## config.mk

```make
export PLATFORM = asap7
export DESIGN_NAME = division_32_bit
export DESIGN_NICKNAME = d
export VERILOG_FILES = /design/src/rtl/div_pkg.sv /design/src/rtl/division_32_bit.sv
export SDC_FILE = /design/constraint.sdc
export NUM_CORES = 1
export LEC_CHECK = 0
export BUFFER_PORTS_ARGS = -buffer_cell BUFx3_ASAP7_75t_R
export CAP_MARGIN = 20
export CELL_PAD_IN_SITES_DETAIL_PLACEMENT = 1
export CELL_PAD_IN_SITES_GLOBAL_PLACEMENT = 2
export CORE_ASPECT_RATIO = 0.5
export CORE_MARGIN = 1
export CORE_UTILIZATION = 35
export CORNER = WC
export CTS_CLUSTER_SIZE = 25
export DETAILED_ROUTE_END_ITERATION = 8
export PLACE_DENSITY_LB_ADDON = 0.1
export SYNTH_ARGS = -nofsm -noshare
export SYNTH_HDL_FRONTEND = slang
export SYNTH_SLANG_ARGS = --single-unit
export TNS_END_PERCENT = 10
```

## constraint.sdc

```tcl
# times in ps, capacitances in fF
create_clock -name clock -period 1945 [get_ports clock]
set_input_delay 389 -clock clock [delete_from_list [all_inputs] [get_ports clock]]
set_output_delay 389 -clock clock [all_outputs]
set_load 10 [all_outputs]
```

## src/rtl/div_pkg.sv

```systemverilog
// Shared definitions for the 32-bit signed restoring divider:
// operand width, iteration count and the control FSM states.
package div_pkg;

    localparam int DIV_WIDTH      = 32;
    localparam int DIV_ITERATIONS = 32;

    typedef enum logic [1:0] {
        S_IDLE,
        S_DIVIDE,
        S_FIXUP,
        S_DONE
    } div_state_t;

    function automatic logic [DIV_WIDTH-1:0] magnitude(input logic [DIV_WIDTH-1:0] value);
        return value[DIV_WIDTH-1] ? -value : value;
    endfunction

endpackage

```

## src/rtl/division_32_bit.sv

```systemverilog
// Multi-cycle signed 32-bit divider: unsigned restoring core on operand
// magnitudes, sign fix-up afterwards. result = {remainder, quotient}.
module division_32_bit
    import div_pkg::*;
(
    input  logic                     clock,
    input  logic                     reset,
    input  logic                     start,
    input  logic [DIV_WIDTH-1:0]     dividend,
    input  logic [DIV_WIDTH-1:0]     divisor,
    output logic                     busy,
    output logic                     done,
    output logic                     div_by_zero,
    output logic [2*DIV_WIDTH-1:0]   result
);

    localparam logic [4:0] LAST_ITER = 5'(DIV_ITERATIONS - 1);

    div_state_t               state_q, state_d;
    logic [DIV_WIDTH-1:0]     dvd_mag_q, dvd_mag_d;
    logic [DIV_WIDTH-1:0]     dsr_mag_q, dsr_mag_d;
    logic                     dvd_neg_q, dvd_neg_d;
    logic                     dsr_neg_q, dsr_neg_d;
    logic [2*DIV_WIDTH-1:0]   work_q, work_d;
    logic [4:0]               count_q, count_d;
    logic [2*DIV_WIDTH-1:0]   result_q, result_d;
    logic                     dbz_q, dbz_d;

    logic [DIV_WIDTH:0]       partial;
    logic [DIV_WIDTH:0]       trial;
    logic [DIV_WIDTH-1:0]     quo_fix;
    logic [DIV_WIDTH-1:0]     rem_fix;
    logic [DIV_WIDTH-1:0]     dvd_signed;

    // Dividend bits enter MSB-first; a borrow out of the trial subtract means restore.
    always_comb begin
        partial    = {work_q[2*DIV_WIDTH-1:DIV_WIDTH], dvd_mag_q[LAST_ITER - count_q]};
        trial      = partial - {1'b0, dsr_mag_q};
        quo_fix    = (dvd_neg_q ^ dsr_neg_q) ? -work_q[DIV_WIDTH-1:0] : work_q[DIV_WIDTH-1:0];
        rem_fix    = dvd_neg_q ? -work_q[2*DIV_WIDTH-1:DIV_WIDTH] : work_q[2*DIV_WIDTH-1:DIV_WIDTH];
        dvd_signed = dvd_neg_q ? -dvd_mag_q : dvd_mag_q;
    end

    always_comb begin
        state_d   = state_q;
        dvd_mag_d = dvd_mag_q;
        dsr_mag_d = dsr_mag_q;
        dvd_neg_d = dvd_neg_q;
        dsr_neg_d = dsr_neg_q;
        work_d    = work_q;
        count_d   = count_q;
        result_d  = result_q;
        dbz_d     = dbz_q;

        case (state_q)
            S_IDLE: begin
                if (start) begin
                    dvd_mag_d = magnitude(dividend);
                    dsr_mag_d = magnitude(divisor);
                    dvd_neg_d = dividend[DIV_WIDTH-1];
                    dsr_neg_d = divisor[DIV_WIDTH-1];
                    work_d    = '0;
                    count_d   = '0;
                    state_d   = S_DIVIDE;
                end
            end
            S_DIVIDE: begin
                if (trial[DIV_WIDTH]) begin
                    work_d = {partial[DIV_WIDTH-1:0], work_q[DIV_WIDTH-2:0], 1'b0};
                end else begin
                    work_d = {trial[DIV_WIDTH-1:0], work_q[DIV_WIDTH-2:0], 1'b1};
                end
                count_d = count_q + 5'd1;
                if (count_q == LAST_ITER) begin
                    state_d = S_FIXUP;
                end
            end
            S_FIXUP: begin
                // Zero divisor: all-ones quotient and the original dividend as remainder.
                if (dsr_mag_q == '0) begin
                    result_d = {dvd_signed, {DIV_WIDTH{1'b1}}};
                    dbz_d    = 1'b1;
                end else begin
                    result_d = {rem_fix, quo_fix};
                    dbz_d    = 1'b0;
                end
                state_d = S_DONE;
            end
            S_DONE: begin
                state_d = S_IDLE;
            end
            default: begin
                state_d = S_IDLE;
            end
        endcase
    end

    always_ff @(posedge clock) begin
        if (reset) begin
            state_q   <= S_IDLE;
            dvd_mag_q <= '0;
            dsr_mag_q <= '0;
            dvd_neg_q <= 1'b0;
            dsr_neg_q <= 1'b0;
            work_q    <= '0;
            count_q   <= '0;
            result_q  <= '0;
            dbz_q     <= 1'b0;
        end else begin
            state_q   <= state_d;
            dvd_mag_q <= dvd_mag_d;
            dsr_mag_q <= dsr_mag_d;
            dvd_neg_q <= dvd_neg_d;
            dsr_neg_q <= dsr_neg_d;
            work_q    <= work_d;
            count_q   <= count_d;
            result_q  <= result_d;
            dbz_q     <= dbz_d;
        end
    end

    assign busy        = (state_q != S_IDLE);
    assign done        = (state_q == S_DONE);
    assign div_by_zero = dbz_q;
    assign result      = result_q;

endmodule

```

==> impl_metrics.py, run 1 <==
metrics = {
    "outcome": {
        "status": "complete, no violations",
    },
    "timing": {
        "max_freq_ghz": 0.783,
        "post-route-period-util_pct": 65.6,
        "setup_violations": 0,
        "finalClockSkew_ps": 12.2,
        "fin_crit_ps": 1276,
        "rsz0062_at_grt": "no",
        "slew_viol_final": 0,
        "slew_headroom_pct": 17.2,
        "max_slew.worst_pin.slew_ps": 265,
        "hold_viol_final": 0,
        "finalSetupTns_ps": 0,
        "whs_ps": 85.7,
    },
    "finish": {
        "drive_above_1_share_pct": 40.1,
        "antenna_cells": 0,
        "area_growth_pct": 3.02,
        "nNetsFinal": 1851,
        "n_fill_cell": 3675,
        "fin_util_pct": 36.8,
    },
    "routing": {
        "route.detailed.drc": 0,
        "dr.pass1.iters": 4,
        "routedWlPerCell_um": 2.94,
        "avgViaCountPerCell": 8.19,
        "drt_wl_total_um": 5740,
        "first_iter_violations": 344,
        "vias": 16003,
        "final_antenna_net_count": 0,
    },
    "clock_tree": {
        "cts_max_path_buffers": 3,
        "cts_resized": 0,
        "cts_max_level": 1,
        "cts.clk_slew.worst_paths_ps": 24,
        "clk_latency_ps": 122,
        "cts_made_buffers": 14,
        "post-cts-setup-buffers": 0,
        "cts_tree": "done",
        "cts.sinks": 202,
        "hold_buffers": 0,
        "cts-root-buf": "BUFx8",
    },
    "global_routing": {
        "grt_first_pass_wirelength_um": 8610,
        "use_m2_pct": 23.2,
        "grt_pass1_vias": 15053,
        "grtUsagem4_pct": 1.39,
        "gr-max-usage-layer": "M2",
        "grt_max_degree": 73,
        "gr-total-overflow": 0,
        "track_usage_pct": 9.04,
        "use_m3_pct": 17.9,
    },
    "pwr": {
        "power_density_nw_per_um2": 2190,
        "vdd_drop_max_mv": 1.25,
        "cellLeakagePower_nw": 3200,
    },
    "setup_path": {
        "critPathKind": "register to register",
        "crit_path_top_delay_cell": "AND3x1",
        "crit_required_ps": 2051,
        "crit_chain": "BUFx2, INVx1, AO21x1, AO222x2, OAI21x1, OA22x2, OR2x2, FAx1, INVx1, MAJx2, OA211x2, OA211x2, AO21x1, AO211x2, AO21x1, AND3x1, BUFx3, OR2x2, XNOR2x2, AO32x1",
        "cp-startpoint": "count_q[0]$_SDFFE_PP0P_",
        "arrival_ps": 1383,
        "cpPeakStageDelay_ps": 129,
        "critPathLaunchType": "register",
        "cp_common_cell": "AO21x1",
        "crit_fanout": 34,
        "end_kind": "register",
        "r2r_start": "count_q[0]$_SDFFE_PP0P_",
    },
    "floorplan": {
        "initial_core_util_pct": 35.7,
        "boundaryPins": 134,
        "die-area_um2": 751,
        "die_w_um": 37.8,
        "core.rowCount": 65,
        "die_h_um": 19.9,
        "core_um2": 626,
    },
    "placed_design": {
        "gp_congestion": 0.565,
        "io_buffers": 133,
        "dp_hpwl_um": 4340,
    },
    "job": {
        "maxCapViolCount": 0,
    },
    "synth": {
        "ys_seq_area_share_pct": 26.3,
        "syn-cell-area_um2": 224,
        "synth_fp_nets": 1909,
        "synth-seq-cells": 202,
        "async_flop_share_pct": 0,
        "synth_cell_type_count": 43,
        "ys_warn_count": 1,
        "synth_ff_type": "DFFHQNx1",
        "syn_inst": 1841,
        "syn_avg_cell_area_um2": 0.122,
    },
    "worst_hold_path": {
        "worstHoldStart": "result[63]$_SDFFE_PP0P_",
        "hold_class": "register to register",
    },
}
worst max-delay path, delay by kind of cell (launching register included):
family	cells	cell delay [ps]
flip-flops	1	74
adder cells (fa/ha/maj)	2	78
XOR/XNOR	1	52
buffers and inverters	4	333
AND/OR/NAND/NOR	3	231
AO/OA/AOI/OAI	10	466
per-layer routing:
| metal | vias up | routed length, um |
|---|---|---|
| M7 | - | 0 |
| M6 | 0 | 0 |
| M5 | 0 | 116 |
| M4 | 108 | 261 |
| M3 | 593 | 2650 |
| M2 | 9090 | 2710 |
| M1 | 6212 | - |
synth_stat cells, types with 4 or more instances:
cell type	instances	area share (%)
NAND2x1	123	4.8
AOI221x1	4	0.36
OR2x2	53	2.1
XOR2x2	37	2.7
NAND3x1	8	0.57
AO32x1	29	1.5
AO211x2	5	0.52
AND2x2	104	4.1
MAJx2	19	1.1
OA31x2	4	0.39
OR3x1	82	3.2
OAI21x1	34	1.8
AND5x1	22	1.1
BUFx2	218	7.1
OR4x1	15	0.68
NOR2x1	27	1.1
OAI22x1	32	2.1
AO221x1	34	2.2
OR5x1	4	0.21
AND4x1	34	1.5
AO22x1	5	0.29
AOI21x1	21	1.1
INVx1	165	3.2
OA21x2	47	2.1
AND3x1	68	2.7
AO21x1	138	5.4
XNOR2x2	150	11
DFFHQNx1	202	26
AOI211x1	23	1.8
OA211x2	112	5.8
area by class of cell:
class | count | area (um2) | area share, %
Tap cell | 163 | 4.75 | 2.06
Multi-Input combinational cell | 1252 | 141 | 61.3
Sequential cell | 202 | 58.9 | 25.5
Clock inverter | 4 | 0.583 | 0.253
Timing Repair Buffer | 148 | 12.8 | 5.55
Inverter | 165 | 7.25 | 3.14
Clock buffer | 19 | 4.93 | 2.14
final timing paths:
kind,end,cells after the start,slack (ps)
setup reg to reg,work_q[32]$_SDFFE_PP0P_,20,669
hold reg to reg,result[63]$_SDFFE_PP0P_,1,86
hold / removal,result[63]$_SDFFE_PP0P_,1,86
setup / recovery,work_q[32]$_SDFFE_PP0P_,20,669
power breakdown:
group | internal (mW) | switching [mW] | leakage [nW]
logic | 0.149 | 0.147 | 2560
registers | 0.110 | 0.0157 | 527
clock network | 0.0421 | 0.0372 | 111
placed cells by master (no fill, tap or decap), types with 8 or more instances in the layout:
| cell | n |
|---|---|
| XNOR2x2 | 150 |
| BUFx3 | 138 |
| DFFHQNx1 | 201 |
| OR4x1 | 15 |
| XOR2x2 | 37 |
| AND2x2 | 104 |
| AO32x1 | 29 |
| BUFx2 | 12 |
| AOI211x1 | 23 |
| AND5x1 | 22 |
| BUFx16f | 12 |
| OAI22x1 | 32 |
| OR2x2 | 53 |
| MAJx2 | 19 |
| OAI21x1 | 34 |
| NOR2x1 | 27 |
| OA21x2 | 47 |
| AOI21x1 | 21 |
| AO221x1 | 34 |
| AND3x1 | 68 |
| INVx1 | 164 |
| AND4x1 | 34 |
| AO21x1 | 138 |
| NAND2x1 | 123 |
| OA211x2 | 112 |
| OR3x1 | 82 |
| NAND3x1 | 8 |
sequential cells by signal, indices dropped and copies added, names as in the netlist:
signal	count
dvd_mag_q	32
state_q	2
dvd_neg_q	1
div_by_zero	1
dsr_neg_q	1
work_q	64
result	64
dsr_mag_q	32
count_q	5
stage by stage:
| step | area, um2 | power (mW) | setup WS, ps | cells |
|---|---|---|---|---|
| 6_report | 231 | 0.504 | 669 | 1953 |
| 5_1_grt | 231 | 0.524 | 615 | 1953 |
| 4_1_cts | 231 | 0.506 | 676 | 1953 |
| 3_5_place_dp | 225 | 0.427 | 690 | 1930 |
| 3_3_place_gp | 225 | 0.423 | 709 | 1930 |
| 2_1_floorplan | 224 | 0.395 | 745 | 1841 |
kinds of logic after synthesis:
group / share of synthesized area, %
and+or+nand+nor: 22.5
AOI/OAI and AO/OA: 26.0
buffers and inverters: 10.5
DFF: 26.3
xor gates and xnor gates: 13.5
adders and majority gates: 1.20
Power figures use the tool's default switching activity.
==> run 2, diff against run 1 <==
==> constraint.sdc (replaced) <==
# times in ps, capacitances in fF
create_clock -name clock -period 1020 [get_ports clock]
set_input_delay 204 -clock clock [delete_from_list [all_inputs] [get_ports clock]]
set_output_delay 204 -clock clock [all_outputs]
set_load 10 [all_outputs]
==> impl_metrics.py, run 2 (synthesis results as in run 1) <==
metrics = {
    "setup_path": {
        "reg2reg_depth": 20,
        "crit_path_top_delay_cell": "OR5x1",
        "r2r-end": "work_q[55]$_SDFFE_PP0P_",
        "crit_chain": "BUFx10, NAND2x1, OA211x2, OR3x1, AO21x1, OA22x2, OR2x2, FAx1, INVx1, MAJx2, OA211x2, OA211x2, AO21x1, AO211x2, AO21x1, AND3x2, BUFx6f, OR5x1, NAND2x1, OA21x2",
        "critPathKind": "register to register",
        "r2r_start": "count_q[0]$_SDFFE_PP0P_",
        "arrival_ps": 1092,
        "crit_fanout": 29,
        "cp-startpoint": "count_q[0]$_SDFFE_PP0P_",
        "crit_required_ps": 1114,
        "end_kind": "register",
        "ff2ff_setup_slack_ps": 22,
        "critPathLaunchType": "register",
        "cpPeakStageDelay_ps": 81,
    },
    "worst_hold_path": {
        "worstHoldStart": "result[57]$_SDFFE_PP0P_",
        "whs_path_depth": 1,
        "hold_class": "register to register",
        "hold_path_end": "result[57]$_SDFFE_PP0P_",
    },
    "routing": {
        "avgViaCountPerCell": 8.21,
        "vias": 16337,
        "first_iter_violations": 324,
        "route.detailed.drc": 0,
        "wl_m3_um": 2700,
        "m2Wirelength_um": 2730,
        "routed-wl-m4_um": 274,
        "final_antenna_net_count": 0,
        "dr.pass1.iters": 4,
        "routedWlPerCell_um": 2.93,
        "drt_wl_total_um": 5820,
    },
    "global_routing": {
        "grt_pass1_vias": 15318,
        "gr-total-overflow": 0,
        "grt_first_pass_wirelength_um": 8710,
        "grt_max_degree": 74,
        "track_usage_pct": 9.13,
    },
    "clock_tree": {
        "cts.sinks": 202,
        "cts_tree": "done",
        "cts-root-buf": "BUFx8",
        "cts.clk_slew.worst_paths_ps": 23,
        "cts_made_buffers": 14,
        "cts_max_path_buffers": 3,
        "clk_latency_ps": 121,
        "cts_max_level": 1,
    },
    "timing": {
        "max_slew.worst_pin.slew_ps": 265,
        "hold_viol_final": 0,
        "slew_headroom_pct": 17.2,
        "fin_crit_ps": 998,
        "finalClockSkew_ps": 11.2,
        "finalSetupTns_ps": 0,
        "max_freq_ghz": 1.00,
        "slew_viol_final": 0,
        "rsz0062_at_grt": "no",
        "whs_ps": 86.7,
        "setup_violations": 0,
        "post-route-period-util_pct": 97.8,
    },
    "finish": {
        "area_growth_pct": 4.56,
        "layout_common_cells": "DFFHQNx1, INVx1, XNOR2x2, AO21x1, BUFx3",
        "final_common_cell": "DFFHQNx1",
        "antenna_cells": 0,
        "drive_above_1_share_pct": 41.4,
        "nNetsFinal": 1886,
    },
    "floorplan": {
        "die_w_um": 37.8,
        "initial_core_util_pct": 35.7,
        "die-area_um2": 751,
        "core.rowCount": 65,
        "core_um2": 626,
        "die_h_um": 19.9,
        "boundaryPins": 134,
    },
    "pwr": {
        "vdd_drop_max_mv": 1.67,
        "power_density_nw_per_um2": 4210,
        "cellLeakagePower_nw": 3270,
    },
    "placed_design": {
        "dp_hpwl_um": 4460,
        "gp_congestion": 0.573,
        "io_buffers": 133,
    },
    "outcome": {
        "status": "complete, no violations",
    },
    "job": {
        "maxCapViolCount": 0,
    },
}
==> run 2: per-layer routing <==
metal	global-route usage, %	part of all wire [%]
M2	23.2	47
M3	18.1	46
M4	1.65	4.7
M5	1.13	2.0
M6	0	0
M7	0	0
==> run 2: metrics by stage <==
stage          std cells  setup slack, ps  util (%)  instance area (um2)  power, mW
6_report            1989             22.1      37.4                  234      0.986
5_1_grt             1989             4.20      37.4                  234       1.02
4_1_cts             1988             8.68      37.3                  234      0.985
3_5_place_dp        1964            0.244      36.4                  228      0.822
3_3_place_gp        1964             18.1      36.4                  228      0.815
2_1_floorplan       1841             5.25         -                  224      0.750
==> run 2: worst max-delay path by stage <==
stage | end | depth (start not counted)
floorplan | dsr_mag_q[30]$_SDFFE_PP0P_ | 12
CTS | work_q[32]$_SDFFE_PP0P_ | 20
global placement | work_q[55]$_SDFFE_PP0P_ | 20
finish | work_q[55]$_SDFFE_PP0P_ | 20
detailed placement | work_q[32]$_SDFFE_PP0P_ | 20
global route | work_q[55]$_SDFFE_PP0P_ | 20
==> run 2: critical path, delay by kind of cell, from the launching register on <==
kind / cells / cell delay (ps)
flops: 1 / 81
fa+ha+maj: 2 / 93
simple gates: 6 / 244
compound gates: 9 / 418
buf+inv: 3 / 118
==> run 2: timing repair <==
item	4_1_cts	5_1_grt
setup endpoints to repair	3	6
resized for setup	1	3
hold buffers	0	0
hold endpoints to repair	0	0
setup buffers	0	1
==> run 2: power breakdown <==
group / switching, mW / internal (mW)
Clock: 0.0700 / 0.0952
Combinational: 0.284 / 0.296
Sequential: 0.0277 / 0.209
==> run 2: layout make-up <==
| class | count | area [um2] |
|---|---|---|
| multi-input combinational | 1252 | 141 |
| clock buffer | 23 | 5.95 |
| fill | 3702 | 392 |
| tap | 163 | 4.75 |
| clock inverter | 1 | 0.0729 |
| sequential | 202 | 58.9 |
| timing repair buffer | 183 | 15.7 |
| inverter | 165 | 7.26 |
==> run 3, diff against run 2 <==
--- a/config.mk
+++ b/config.mk
@@ -16,6 +16,7 @@
 export CTS_CLUSTER_SIZE = 25
 export DETAILED_ROUTE_END_ITERATION = 8
 export PLACE_DENSITY_LB_ADDON = 0.1
+export REMOVE_ABC_BUFFERS = 1
 export SYNTH_ARGS = -nofsm -noshare
 export SYNTH_HDL_FRONTEND = slang
 export SYNTH_SLANG_ARGS = --single-unit
==> constraint.sdc (replaced) <==
# times in ps, capacitances in fF
create_clock -name clock -period 870 [get_ports clock]
set_input_delay 174 -clock clock [delete_from_list [all_inputs] [get_ports clock]]
set_output_delay 174 -clock clock [all_outputs]
set_load 10 [all_outputs]
==> impl_metrics.py, run 3 (synthesis results as in run 1) <==
metrics = {
    "outcome": {
        "status": "complete, but fails checks",
        "violations": "setup timing",
    },
    "routing": {
        "routedWlPerCell_um": 2.74,
        "avgViaCountPerCell": 8.00,
        "route.detailed.drc": 0,
        "first_iter_violations": 297,
        "dr.pass1.iters": 4,
        "vias": 16494,
        "final_antenna_net_count": 0,
        "drt_wl_total_um": 5660,
    },
    "finish": {
        "area_growth_pct": 7.18,
        "final_common_cell": "DFFHQNx1",
        "design_area_um2": 240,
        "drive_above_1_share_pct": 43.8,
        "layout_common_cells": "DFFHQNx1, INVx1, XNOR2x2, BUFx3, AO21x1",
        "antenna_cells": 0,
        "nNetsFinal": 1960,
        "n_fill_cell": 3745,
        "instances_no_fill": 2062,
    },
    "placed_design": {
        "post_dp_cell_area_um2": 233,
        "dp.cells": 2028,
        "gp_congestion": 0.594,
        "dp_hpwl_um": 4320,
        "place_ws_ps": -103,
        "io_buffers": 133,
    },
    "timing": {
        "rsz0062_at_grt": "yes",
        "slew_headroom_pct": 23.5,
        "fin_crit_ps": 963,
        "whs_ps": 85.5,
        "finalWorstSetupSlack_ps": -92.5,
        "max_slew.worst_pin.slew_ps": 245,
        "post-route-period-util_pct": 111,
        "finalClockSkew_ps": 12.6,
        "slew_viol_final": 0,
        "setup_violations": 33,
        "max_freq_ghz": 1.04,
        "hold_viol_final": 0,
    },
    "clock_tree": {
        "clk_latency_ps": 122,
        "cts_max_path_buffers": 3,
        "cts_tree": "done",
        "cts_made_buffers": 14,
        "cts.clk_slew.worst_paths_ps": 25,
        "cts-root-buf": "BUFx8",
        "cts.sinks": 202,
        "cts_max_level": 1,
    },
    "global_routing": {
        "grt_first_pass_wirelength_um": 8540,
        "use_m2_pct": 22.3,
        "grtUsagem4_pct": 1.64,
        "gr-max-usage-layer": "M2",
        "gr-total-overflow": 0,
        "grt_max_degree": 74,
        "grt_pass1_vias": 15754,
        "use_m3_pct": 17.5,
        "track_usage_pct": 8.86,
    },
    "pwr": {
        "power_density_nw_per_um2": 4940,
        "pwr-share-comb_pct": 60.9,
        "p_sw_mw": 0.455,
        "clkPwrFrac_pct": 15.9,
        "intPower_mw": 0.726,
        "vdd_drop_max_mv": 1.80,
        "cellLeakagePower_nw": 3390,
        "switching_share_pct": 38.4,
        "p_seq_share_pct": 23.2,
    },
    "floorplan": {
        "boundaryPins": 134,
        "core_um2": 626,
        "die_w_um": 37.8,
        "die-area_um2": 751,
        "initial_core_util_pct": 35.7,
        "core.rowCount": 65,
        "die_h_um": 19.9,
    },
    "setup_path": {
        "critPathKind": "register to register",
        "critPathLaunchType": "register",
        "crit_fanout": 10,
        "arrival_ps": 1055,
        "end_kind": "register",
        "crit_required_ps": 962,
    },
    "job": {
        "maxCapViolCount": 0,
    },
    "worst_hold_path": {
        "hold_class": "register to register",
    },
}
-- run 3: changes by cell type in the layout (fill, tap and decap cells not counted), sizes merged --
| cell | change |
|---|---|
| BUF | +70 |
| INV | +3 |
-- run 3: area by class of cell --
cell class | count | area, um2 | area share, %
Multi-Input combinational cell | 1252 | 142 | 59.0
Sequential cell | 202 | 58.9 | 24.6
Timing Repair Buffer | 257 | 21.7 | 9.04
Inverter | 165 | 7.28 | 3.03
Clock buffer | 19 | 5.39 | 2.25
Tap cell | 163 | 4.75 | 1.98
Clock inverter | 4 | 0.350 | 0.146
-- run 3: metal layers --
layer | routed length [um] | part of all wire [%]
M5 | 163 | 2.9
M6 | 0 | 0
M4 | 266 | 4.7
M7 | 0 | 0
M2 | 2640 | 47
M3 | 2590 | 46
-- run 3: worst max-delay path: stages (launching register included) --
cell and delay [ps]:
DFFHQNx1 87, BUFx3 39, BUFx6f 29, NAND2x1 12, OA211x2 53, OR3x1 46
AND3x1 27, OA22x2 46, OR2x2 41, FAx1 42, INVx1 27, MAJx2 47
OA211x2 51, OA211x2 50, AO21x2 47, AO211x2 40, AO21x2 44, AND3x4 43
BUFx6f 34, OR3x1 46, XNOR2x2 44, AO32x1 35
-- run 3: path summary, 6_finish.rpt --
path	slack, ps	endpoint	start	depth (start not counted)
max	-93	work_q[49]$_SDFFE_PP0P_	count_q[0]$_SDFFE_PP0P_	21
min	86	result[49]$_SDFFE_PP0P_	result[49]$_SDFFE_PP0P_	1
max reg2reg	-93	work_q[49]$_SDFFE_PP0P_	count_q[0]$_SDFFE_PP0P_	21
min reg2reg	86	result[49]$_SDFFE_PP0P_	result[49]$_SDFFE_PP0P_	1
-- run 3: through the flow --
| stage | power (mW) | utilization, % | setup TNS [ps] |
|---|---|---|---|
| after floorplan | 0.744 | - | -11298 |
| after global placement | 0.973 | 37.2 | -3095 |
| after detailed placement | 0.983 | 37.2 | -3484 |
| after CTS | 1.18 | 38.3 | -2336 |
| after global routing | 1.23 | 38.3 | -3449 |
| final | 1.18 | 38.3 | -2579 |
-- run 3: power by group through the flow --
stage	sequential [mW]	combinational [mW]	clock, mW
after floorplan	0.273	0.471	0
after global placement	0.282	0.691	0
after detailed placement	0.282	0.701	0
after CTS	0.275	0.713	0.192
after global routing	0.277	0.753	0.199
final	0.275	0.721	0.188
-- run 3: repair_timing --
action / in CTS / in global routing
gates resized for setup: 12 / 7
endpoints found under the hold margin: 0 / 0
gates cloned: 1 / 0
setup buffers: 9 / 1
hold buffers: 0 / 0
pin swaps: 16 / 8
endpoints found under the setup margin: 33 / 33
